`src/rtl/button_pkg.sv`:
```
// Shared types and constants for the mechanical-button waveform generator.
package button_pkg;

    typedef enum logic [1:0] {
        IDLE   = 2'd0,
        BOUNCE = 2'd1,
        SETTLE = 2'd2
    } state_e;

    localparam logic        BUTTON_RELEASED    = 1'b1;
    localparam logic [15:0] LFSR16_TAPS        = 16'hB400;
    localparam int unsigned SETTLE_CYC_DEFAULT = 1000000;

    // Right-shifting Galois step; the shifted-out bit folds the taps back in.
    function automatic logic [15:0] lfsr16_next(input logic [15:0] s);
        return {1'b0, s[15:1]} ^ (s[0] ? LFSR16_TAPS : 16'h0000);
    endfunction

endpackage

```
`src/rtl/lfsr16.sv`:
```
// 16-bit Galois LFSR that steps once per advance pulse and reloads seed on reset.
module lfsr16
    import button_pkg::*;
(
    input  logic        clk,
    input  logic        rst,
    input  logic        advance,
    input  logic [15:0] seed,
    output logic [15:0] state
);

    logic [15:0] state_q;

    always_ff @(posedge clk) begin
        if (rst) begin
            state_q <= seed;
        end else if (advance) begin
            state_q <= lfsr16_next(state_q);
        end
    end

    assign state = state_q;

endmodule

```
`src/rtl/button_bounce_gen.sv`:
```
// Turns press/release commands into a bouncing active-low button waveform with settle and done.
// Define BUTTON_BOUNCE_RANDOM_EN to add LFSR-driven jitter to each bounce segment.
module button_bounce_gen
    import button_pkg::*;
#(
    parameter int unsigned W                = 32,
    parameter int unsigned BOUNCE_MAX       = 8,
    parameter int unsigned BOUNCE_MIN_CYC   = 16,
    parameter int unsigned BOUNCE_SPAN_LOG2 = 8,
    parameter int unsigned SETTLE_CYC       = SETTLE_CYC_DEFAULT,
    parameter logic [15:0] LFSR_SEED        = 16'hACE1
) (
    input  logic       clk,
    input  logic       rst,
    input  logic       cmd_valid,
    output logic       cmd_ready,
    input  logic       cmd_press,
    input  logic [3:0] cmd_bounces,
    output logic       button,
    output logic       busy,
    output logic       done
);

    // Counters hold "cycles left minus one" so a zero count marks the event cycle.
    localparam logic [W-1:0] SettleLast = W'(SETTLE_CYC - 1);
    localparam logic [W-1:0] MinLast    = W'(BOUNCE_MIN_CYC - 1);

    state_e         state_q, state_d;
    logic           button_q, button_d;
    logic           ready_q, ready_d;
    logic           busy_q, busy_d;
    logic           done_q, done_d;
    logic [W-1:0]   cnt_q, cnt_d;
    logic [W-1:0]   remain_q, remain_d;
    logic [W-1:0]   bounce_n;
    logic [W-1:0]   seg_last;
    logic           target;

`ifdef BUTTON_BOUNCE_RANDOM_EN
    logic        seg_load;
    logic [15:0] lfsr_state;

    // A segment is loaded whenever BOUNCE is entered or re-armed after a toggle.
    assign seg_load = (state_d == BOUNCE) && ((state_q != BOUNCE) || (cnt_q == '0));

    lfsr16 u_lfsr (
        .clk     (clk),
        .rst     (rst),
        .advance (seg_load),
        .seed    (LFSR_SEED),
        .state   (lfsr_state)
    );

    assign seg_last = MinLast + W'(lfsr_state[BOUNCE_SPAN_LOG2-1:0]);
`else
    assign seg_last = MinLast;
`endif

    assign target   = ~cmd_press;
    assign bounce_n = (W'(cmd_bounces) > W'(BOUNCE_MAX)) ? W'(BOUNCE_MAX) : W'(cmd_bounces);

    always_comb begin
        state_d  = state_q;
        button_d = button_q;
        ready_d  = ready_q;
        busy_d   = busy_q;
        done_d   = 1'b0;
        cnt_d    = cnt_q;
        remain_d = remain_q;

        unique case (state_q)
            IDLE: begin
                if (cmd_valid) begin
                    ready_d = 1'b0;
                    busy_d  = 1'b1;
                    if (button_q == target) begin
                        // Redundant command: settle from a virtual edge, line untouched.
                        state_d = SETTLE;
                        cnt_d   = SettleLast;
                    end else begin
                        button_d = target;
                        if (bounce_n == '0) begin
                            state_d = SETTLE;
                            cnt_d   = SettleLast;
                        end else begin
                            state_d  = BOUNCE;
                            cnt_d    = seg_last;
                            remain_d = bounce_n << 1;
                        end
                    end
                end
            end
            BOUNCE: begin
                if (cnt_q == '0) begin
                    button_d = ~button_q;
                    if (remain_q == W'(1)) begin
                        state_d  = SETTLE;
                        cnt_d    = SettleLast;
                        remain_d = '0;
                    end else begin
                        remain_d = remain_q - W'(1);
                        cnt_d    = seg_last;
                    end
                end else begin
                    cnt_d = cnt_q - W'(1);
                end
            end
            SETTLE: begin
                if (cnt_q == '0) begin
                    state_d = IDLE;
                    ready_d = 1'b1;
                    busy_d  = 1'b0;
                    done_d  = 1'b1;
                end else begin
                    cnt_d = cnt_q - W'(1);
                end
            end
            default: begin
                state_d  = IDLE;
                button_d = BUTTON_RELEASED;
                ready_d  = 1'b1;
                busy_d   = 1'b0;
                cnt_d    = '0;
                remain_d = '0;
            end
        endcase
    end

    always_ff @(posedge clk) begin
        if (rst) begin
            state_q  <= IDLE;
            button_q <= BUTTON_RELEASED;
            ready_q  <= 1'b1;
            busy_q   <= 1'b0;
            done_q   <= 1'b0;
            cnt_q    <= '0;
            remain_q <= '0;
        end else begin
            state_q  <= state_d;
            button_q <= button_d;
            ready_q  <= ready_d;
            busy_q   <= busy_d;
            done_q   <= done_d;
            cnt_q    <= cnt_d;
            remain_q <= remain_d;
        end
    end

    assign cmd_ready = ready_q;
    assign button    = button_q;
    assign busy      = busy_q;
    assign done      = done_q;

endmodule

```
`config.mk`:
```
export PLATFORM = ihp-sg13g2
export DESIGN_NAME = button_bounce_gen
export DESIGN_NICKNAME = d
export VERILOG_FILES = /design/src/rtl/button_pkg.sv /design/src/rtl/lfsr16.sv /design/src/rtl/button_bounce_gen.sv
export SDC_FILE = /design/constraint.sdc
export NUM_CORES = 1
export LEC_CHECK = 0
export ABC_AREA = 1
export BUFFER_PORTS_ARGS = -buffer_cell sg13g2_buf_2
export CAP_MARGIN = 10
export CORE_ASPECT_RATIO = 1.25
export CORE_MARGIN = 18
export CORE_UTILIZATION = 30
export DETAILED_ROUTE_END_ITERATION = 6
export PLACE_DENSITY_LB_ADDON = 0.2
export SLEW_MARGIN = 10
export SYNTH_ARGS = -nofsm -noshare
export SYNTH_HDL_FRONTEND = slang
export SYNTH_SLANG_ARGS = --single-unit
```
`constraint.sdc`:
```
create_clock -name clk -period 1.68 [get_ports clk]
set_input_delay 0.084 -clock clk [delete_from_list [all_inputs] [get_ports clk]]
set_output_delay 0.084 -clock clk [all_outputs]
set_load 0.03 [all_outputs]
```
==> results of run 1 <==
[cell type report]
cell class	count	area, sq um	area share (%)
Tie cell	70	508	4.69
Clock inverter	10	54.4	0.502
Clock buffer	17	749	6.91
Timing Repair Buffer	123	1360	12.6
Sequential cell	70	3430	31.7
Multi-Input combinational cell	463	4450	41.1
Inverter	50	283	2.61
[worst register-to-register path, stage delays in order (launching register included)]
cell and delay [ns]:
dfrbpq_1 0.18, inv_1 0.06, nand4_1 0.18, nor3_2 0.15
nand4_1 0.11, buf_2 0.11, buf_1 0.07, nor3_2 0.08
nand4_1 0.12, nand2_2 0.07, nand3_1 0.14, inv_2 0.09
buf_2 0.09, buf_8 0.09, nor2_1 0.04, nor2_1 0.06
[repair_timing]
item	CTS	global route
resized for setup	6	97
setup endpoints to repair	14	67
hold buffers	2	0
pin swaps	0	41
setup buffers	0	17
hold endpoints to repair	5	0
[cell families (layout without fill, tap and decap cells)]
family          after synthesis  count (layout)  share of synthesized area, %
buf+inv                      83             200                          8.19
simple gates                363             363                          36.9
other cells                   1              70                        0.0874
xor+xnor                     13              13                          2.27
flops                        70              70                          41.3
compound gates               87              87                          11.2
[sequential cells by signal (all words and copies together), names as in the netlist]
signal	flops
cnt_q	32
remain_q	32
state_q	2
busy	1
button	1
cmd_ready	1
done	1
[where the power goes]
| part | internal, uW | switching [uW] |
|---|---|---|
| logic | 2150 | 2530 |
| registers | 2850 | 197 |
| clock network | 1440 | 618 |
[synth_stat cells, types with 2 or more instances]
cell type / n / area share (%)
nor2_1: 102 / 8.9
nor3_1: 10 / 1.1
nand3_1: 12 / 1.3
buf_4: 2 / 0.35
xnor2_1: 12 / 2.1
inv_2: 2 / 0.17
buf_2: 2 / 0.22
nand2_2: 27 / 3.5
nor2b_1: 11 / 1.2
a221oi_1: 2 / 0.35
a22oi_1: 5 / 0.65
buf_1: 23 / 2.0
o21ai_1: 30 / 3.3
buf_16: 2 / 1.1
nor3_2: 2 / 0.39
nor2_2: 10 / 1.3
and2_1: 8 / 0.87
a21oi_2: 17 / 3.0
nand3b_1: 3 / 0.46
nand4_1: 34 / 4.5
dfrbpq_1: 70 / 41
nor4_1: 8 / 1.0
nand2b_1: 17 / 1.9
inv_1: 47 / 3.1
buf_8: 4 / 1.1
nand2_1: 117 / 10
a21oi_1: 25 / 2.7
a21o_1: 8 / 1.2
[per-layer routing]
metal / vias up / share of wire (%)
Metal1: 2362 / -
Metal2: 1859 / 60
Metal3: 93 / 37
Metal4: 0 / 2.7
Metal5: - / 0
[final timing paths]
kind         cells past startpoint                   endpoint                  start  slack [ns]
max                             15  remain_q[28]$_SDFFE_PP0P_  cnt_q[3]$_SDFFE_PP0P_       -0.06
min                              4        button$_SDFFE_PP1P_              cmd_press        0.13
max reg2reg                     15  remain_q[28]$_SDFFE_PP0P_  cnt_q[3]$_SDFFE_PP0P_       -0.06
min reg2reg                      2      cnt_q[8]$_SDFFE_PP0P_  cnt_q[8]$_SDFFE_PP0P_        0.30
[through the flow]
stage	total power, uW	cell area [sq um]	instances
3_5_place_dp	6740	9320	758
6_report	9790	10800	803
5_1_grt	10400	10800	803
4_1_cts	8900	10200	787
3_3_place_gp	6680	9320	758
2_1_floorplan	5690	8810	686
==> out/metrics.yaml, run 1 <==
floorplan:
  floorplan.initialDensity_pct: 30.9
  die_w_um: 185
  ios: 12
  core_region_area_sq_mm: 0.0269
  die_area_sq_mm: 0.0410
  die_y_um: 222
  rows: 48
  tap_cells: 0
critical_path:
  cp.required_ns: 1.86
  critPathMaxStageDelay_ns: 0.18
  worstSetupPathType: "reg2reg"
  worstPathCellList: "inv_1, nand4_1, nor3_2, nand4_1, buf_2, buf_1, nor3_2, nand4_1, nand2_2, nand3_1, inv_2, buf_2, buf_8, nor2_1, nor2_1"
  crit_family: "simple AND/OR/NAND/NOR gates"
  crit_slowest_cell: "dfrbpq_1"
  worst-path-buf-inv: 6
  startpoint_type: "flop"
  arrival_ns: 1.92
  critPathMaxFanout: 8
  critPathMostFrequentCell: "nand4_1"
  end_kind: "flop"
grt:
  grt_first_pass_wirelength_mm: 25.6
  grtUsagemetal3_pct: 7.54
  grt_overflow_total: 0
  grt_max_degree: 17
  metal4_usage_pct: 0
  grtUsagemetal2_pct: 15.1
  track_usage_pct: 5.44
  grt_pass1_vias: 4162
  grt_busiest_layer: "Metal2"
  antenna_found_initial: 0
sta:
  setup-violations-final: 46
  hold_violations: 0
  fin_crit_sh_pct: 104
  tightestPinTransition_ns: 0.270
  skew_ns: 0.00862
  drv_fanout: 1
  post-route-min-period_ns: 1.74
  grt_setup_unrepaired: "yes"
  finalSetupTns_ns: -1.27
  max_freq_ghz: 0.574
  setup_slack_ns: -0.0625
  worst_hold_slack_ns: 0.132
  max-slew-margin-rel_pct: 89.2
  maxSlewViolCount: 0
clock_tree:
  tritoncts.num_buffers: 17
  clock_sinks: 70
  cts_tree: "done"
  clk_pin_slew_worst_paths_ns: 0.03
  root_buffer: "buf_8"
  clockBufferDepth: 2
  htree_levels: 4
  clk_latency_ns: 0.30
cells_and_area:
  finalNetCount: 803
  drive_above_1_share_pct: 23.3
  layout_common_cells: "97 x nand2_1, 82 x buf_1, 70 x tiehi"
  area_delta_synth_final_pct: 30.5
  fill_cells: 1771
  fin_util_pct: 40.3
  final_common_cell: "nand2_1"
  insertedDiodeCount: 0
synth:
  syn_area_per_cell_sq_um: 13.5
  synth_warnings: 1
  seq_area_frac_synth_pct: 41.3
  postSynthCellCount: 617
  synth-seq-cells: 70
  synth_ff_type: "dfrbpq_1"
  ys_types: 33
  syn-cell-area_sq_mm: 0.00830
detailed_routing:
  routed-wl-metal4_um: 445
  num_vias: 4314
  wl_per_cell_um: 20.2
  wl_metal2_mm: 9.77
  drc: 0
  drtPass1Iterations: 4
  viasPerCell: 5.37
  detail-route-antenna-nets: 0
  wl_metal3_mm: 6.04
  first_iter_violations: 153
  wl_mm: 16.3
pwr:
  power_leakage_uw: 1.05
  ir_drop_uv: 22900
  cellPowerDensity_mw_per_mm2: 904
outcome:
  violations: "fanout limit, setup timing"
  status: "complete, but fails checks"
min_path:
  hp-class: "in2reg"
run:
  cap_violations: 0
place:
  dp_hpwl_mm: 12.0
  pre_cts_slack_ns: -0.0148
  gp_congestion: 0.436
  io_buffers: 11
Note: power is estimated with default switching activity, not from simulation.
==> run 2: changes to the inputs <==
Settings changed: CORE_MARGIN 18 to 20.
==> run 2 against run 1 <==
Effect of this change:
- the flow still finishes with violations (fanout limit, setup timing)
- critical path depth shrank 1
- first-iteration DRC count shrank 10%
- clock power is essentially flat
- combinational power shrank 9.2%
- highest routed layer unchanged
==> out/metrics.yaml, run 2 (synthesis results as in run 1) <==
sta:
  maxSlewViolCount: 0
  fin_crit_sh_pct: 104
  tightestPinTransition_ns: 0.266
  setup-violations-final: 23
  grt_setup_unrepaired: "yes"
  drv_fanout: 1
  hold_violations: 0
  post-route-min-period_ns: 1.74
  worst_hold_slack_ns: 0.0923
  max_freq_ghz: 0.573
  max-slew-margin-rel_pct: 89.4
  setup_slack_ns: -0.0642
  skew_ns: 0.00843
clock_tree:
  tritoncts.num_buffers: 17
  clk_latency_ns: 0.30
  root_buffer: "buf_8"
  htree_levels: 4
  clk_pin_slew_worst_paths_ns: 0.03
  cts_tree: "done"
  clock_sinks: 70
  clockBufferDepth: 2
cells_and_area:
  insertedDiodeCount: 0
  fin_util_pct: 39.6
  finalNetCount: 811
  layout_common_cells: "98 x nand2_1, 92 x nor2_1, 87 x buf_1"
  area_delta_synth_final_pct: 28.5
  fill_cells: 1740
  instances_no_fill: 811
  final_common_cell: "nand2_1"
  reg_top3: "cnt_q: 32 flops, remain_q: 32 flops, state_q: 2 flops"
  drive_above_1_share_pct: 19.1
detailed_routing:
  viasPerCell: 5.23
  first_iter_violations: 137
  wl_metal2_mm: 9.45
  num_vias: 4241
  routed-wl-metal4_um: 308
  wl_metal3_mm: 6.08
  detail-route-antenna-nets: 0
  wl_mm: 15.8
  wl_per_cell_um: 19.5
  drc: 0
  drtPass1Iterations: 4
critical_path:
  arrival_ns: 1.92
  r2r_cells: 14
  critPathMaxStageDelay_ns: 0.18
  crit_slowest_cell: "dfrbpq_1"
  cp.required_ns: 1.85
  crit_family: "simple AND/OR/NAND/NOR gates"
  end_kind: "flop"
  worst-path-buf-inv: 3
  critPathMaxFanout: 8
  startpoint_type: "flop"
  path_depth: 14
  worstSetupPathType: "reg2reg"
  worstPathCellList: "nor2_2, nand4_1, nor3_2, nand4_1, buf_2, nor2_2, nand2_2, nor2_2, nand3_1, nand2_2, buf_8, buf_8, nand2_2, a21oi_2"
pwr:
  power_leakage_uw: 1.06
  cellPowerDensity_mw_per_mm2: 876
  p_total_uw: 9350
  ir_drop_uv: 14100
min_path:
  hold-path-cell-count: 4
  hp-class: "in2reg"
floorplan:
  floorplan.initialDensity_pct: 30.9
  die_y_um: 226
  die_w_um: 189
  ios: 12
  core_region_area_sq_mm: 0.0269
  die_area_sq_mm: 0.0427
  tap_cells: 0
  rows: 48
place:
  dp_hpwl_mm: 11.8
  io_buffers: 11
  gp_congestion: 0.454
  place_inst: 767
run:
  cap_violations: 0
grt:
  track_usage_pct: 5.10
  antenna_found_initial: 0
  grt_first_pass_wirelength_mm: 25.4
  grt_pass1_vias: 4282
  grt_max_degree: 17
  grt_overflow_total: 0
outcome:
  violations: "fanout limit, setup timing"
  status: "complete, but fails checks"
## run 2: cell types whose count changed in the layout (fill, tap and decap cells not counted), moves of 2 or more
cell	previous run	this run
buf_1	82	87
nor3_1	9	7
inv_2	3	1
nor3_2	3	5
nor2_2	53	20
buf_2	17	23
a21oi_2	22	19
a21oi_1	20	23
buf_16	20	16
buf_8	16	18
nor2_1	59	92
## run 2: report_power, final
group,switching [uW],internal [uW]
combinational,2390,1860
sequential,172,2850
clock,624,1440
## run 2: tightest hold or removal path, stage by stage
cell	delay, ns
buf_2	0.07
a22oi_1	0.07
nor2b_1	0.07
nand2b_1	0.07
## run 2: area by class of cell
type	count	area, sq um	share of cell area [%]
multi-input combinational	463	4340	40.7
sequential	70	3430	32.2
timing repair buffer	131	1300	12.2
clock buffer	17	749	7.02
tie	70	508	4.76
inverter	50	285	2.67
clock inverter	10	54.4	0.510
## run 2: path summary, 6_finish.rpt
path                            slack, ns                   from                     end
worst max-delay path                -0.06  cnt_q[1]$_SDFFE_PP0P_  cnt_q[21]$_SDFFE_PP0P_
worst min-delay path                 0.09              cmd_press     button$_SDFFE_PP1P_
worst max register to register      -0.06  cnt_q[1]$_SDFFE_PP0P_  cnt_q[21]$_SDFFE_PP0P_
worst min register to register       0.30  cnt_q[8]$_SDFFE_PP0P_   cnt_q[8]$_SDFFE_PP0P_
## run 2: what timing repair did
action,4_1_cts,5_1_grt
pin swaps,1,28
resized for setup,9,59
hold endpoints to repair,6,0
setup buffers,4,15
endpoints found under the setup margin,36,68
hold buffers,2,0
## run 2: metal layers
| layer | track usage, % | part of all wire, % | vias up |
|---|---|---|---|
| Metal1 | - | - | 2377 |
| Metal2 | 13.8 | 60 | 1811 |
| Metal3 | 7.33 | 38 | 53 |
| Metal4 | 0 | 1.9 | 0 |
| Metal5 | 0 | 0 | - |
## run 2: stage by stage
stage / setup TNS (ns) / setup WS, ns / area, sq um
after floorplan: 0 / 0.0373 / 8810
after global placement: -0.0107 / -0.00917 / 9350
after detailed placement: -0.542 / -0.0454 / 9350
after CTS: -0.0391 / -0.0209 / 10300
after global routing: -12.05 / -0.236 / 10700
final: -0.612 / -0.0642 / 10700
==> run 3: changes to the inputs <==
Clock period 1.68 ns to 2 ns, I/O delays scaled along.
==> run 3 against run 2 <==
Effect of this change:
- the run ends with fanout limit unresolved
- worst setup slack improved by 0.26 ns
- non-clock buffer count decreased by 59
- flip-flop and latch count unchanged
- core utilization decreased by 3.2 points
- wire length decreased by 5.0%
- sequential share of layout area increased by 2.8 points
- register-to-register slack improved by 0.26 ns
- critical endpoint is now cnt_q[5]$_SDFFE_PP0P_
- largest power group unchanged
==> out/metrics.yaml, run 3 (synthesis results as in run 1) <==
sta:
  tightestPinTransition_ns: 0.264
  skew_ns: 0.00985
  setup_slack_ns: 0.191
  drv_fanout: 1
  fin_crit_sh_pct: 90.5
  hold_violations: 0
  setup-violations-final: 0
  max-slew-margin-rel_pct: 89.5
  grt_setup_unrepaired: "yes"
  post-route-min-period_ns: 1.81
  finalSetupTns_ns: 0
  maxSlewViolCount: 0
  max_freq_ghz: 0.553
critical_path:
  startpoint: "cnt_q[1]$_SDFFE_PP0P_"
  startpoint_type: "flop"
  critPathMaxFanout: 8
  worstSetupPathType: "reg2reg"
  cp.required_ns: 2.17
  r2r-start: "cnt_q[1]$_SDFFE_PP0P_"
  arrival_ns: 1.98
  end_kind: "flop"
outcome:
  status: "complete, but fails checks"
  violations: "fanout limit"
detailed_routing:
  num_vias: 4035
  first_iter_violations: 115
  wl_mm: 15.0
  viasPerCell: 5.37
  wl_per_cell_um: 20.0
  detail-route-antenna-nets: 0
  drtPass1Iterations: 4
  drc: 0
cells_and_area:
  final_common_cell: "nand2_1"
  drive_above_1_share_pct: 13.4
  area_delta_synth_final_pct: 18.1
  finalNetCount: 752
  reg_top3: "cnt_q: 32 flops, remain_q: 32 flops, state_q: 2 flops"
  fin_area_sq_mm: 0.00981
  layout_common_cells: "117 x nand2_1, 101 x nor2_1, 70 x dfrbpq_1, 70 x tiehi, 57 x inv_1"
  fin_util_pct: 36.5
  insertedDiodeCount: 0
clock_tree:
  htree_levels: 4
  cts_tree: "done"
  root_buffer: "buf_8"
  clk_pin_slew_worst_paths_ns: 0.03
  clock_sinks: 70
  clockBufferDepth: 2
  clk_latency_ns: 0.30
  tritoncts.num_buffers: 17
pwr:
  p_total_uw: 7110
  power_leakage_uw: 1.10
  cellPowerDensity_mw_per_mm2: 725
  ir_drop_uv: 37000
grt:
  grt_overflow_total: 0
  grt_max_degree: 17
  grt_pass1_vias: 4062
  track_usage_pct: 4.91
  antenna_found_initial: 0
  grt_first_pass_wirelength_mm: 24.5
floorplan:
  floorplan.initialDensity_pct: 30.9
  die_w_um: 189
  rows: 48
  die_area_sq_mm: 0.0427
  die_y_um: 226
  tap_cells: 0
  core_region_area_sq_mm: 0.0269
  ios: 12
place:
  io_buffers: 11
  dpl-instance-area_sq_mm: 0.00892
  gp_congestion: 0.454
  pre_cts_slack_ns: 0.124
  dp_hpwl_mm: 11.5
min_path:
  hp-class: "in2reg"
  hp-start: "rst"
run:
  cap_violations: 0
## run 3: changes by cell type in the layout (fill, tap and decap cells not counted), sizes merged
cell | before | now
dlygate4sd3 | 2 | 1
buf | 146 | 88
## run 3: cell type report
type	count	area [sq um]
Timing Repair Buffer	72	597
Inverter	50	281
Clock buffer	17	749
Sequential cell	70	3430
Tie cell	70	508
Multi-Input combinational cell	463	4190
Fill cell	1791	17100
Clock inverter	10	54.4
## run 3: critical path, cell delays in order, from the launching register on
cell	delay (ns)
dfrbpq_1	0.19
nor2_2	0.09
nand4_1	0.10
buf_2	0.11
nor3_2	0.09
nand4_1	0.11
buf_4	0.13
nor2_2	0.07
nand2_2	0.06
nor2_2	0.11
nand2_1	0.09
and2_1	0.13
buf_1	0.15
o21ai_1	0.08
nand2_1	0.07
nor2_1	0.08
nor2_2	0.04
## run 3: metrics by stage
step	instances	hold WS, ns
after floorplan	686	0.227
after global placement	720	0.292
after detailed placement	720	0.295
after CTS	748	0.00154
after global routing	752	0.0235
final	752	0.0164
## run 3: metal layers
metal   up-vias  part of all wire [%]  wire [um]  global-route usage, %
Metal3       84                    39       5810                   7.01
Metal1     2252                     -          -                      -
Metal5        -                     0          0                      0
Metal4        0                   3.3        497                 0.0209
Metal2     1699                    58       8740                   13.4
## run 3: what timing repair did
action	in CTS	in global routing
endpoints found under the setup margin	0	59
gates resized for setup	0	11
hold endpoints to repair	1	0
setup buffers	0	4
hold buffers	1	0
## run 3: final timing paths
path                                             endpoint  slack (ns)  cells after the start
worst min register to register     cnt_q[31]$_SDFFE_PP0P_        0.30                      2
worst max register to register      cnt_q[5]$_SDFFE_PP0P_        0.19                     16
worst max-delay path                cnt_q[5]$_SDFFE_PP0P_        0.19                     16
worst min-delay path            remain_q[30]$_SDFFE_PP0P_        0.02                      2
## run 3: power by group
group / internal [uW] / switching [uW] / total (uW)
combinational: 1030 / 1780 / 2810
sequential: 2390 / 177 / 2570
clock: 1210 / 517 / 1730
total: 4630 / 2480 / 7110
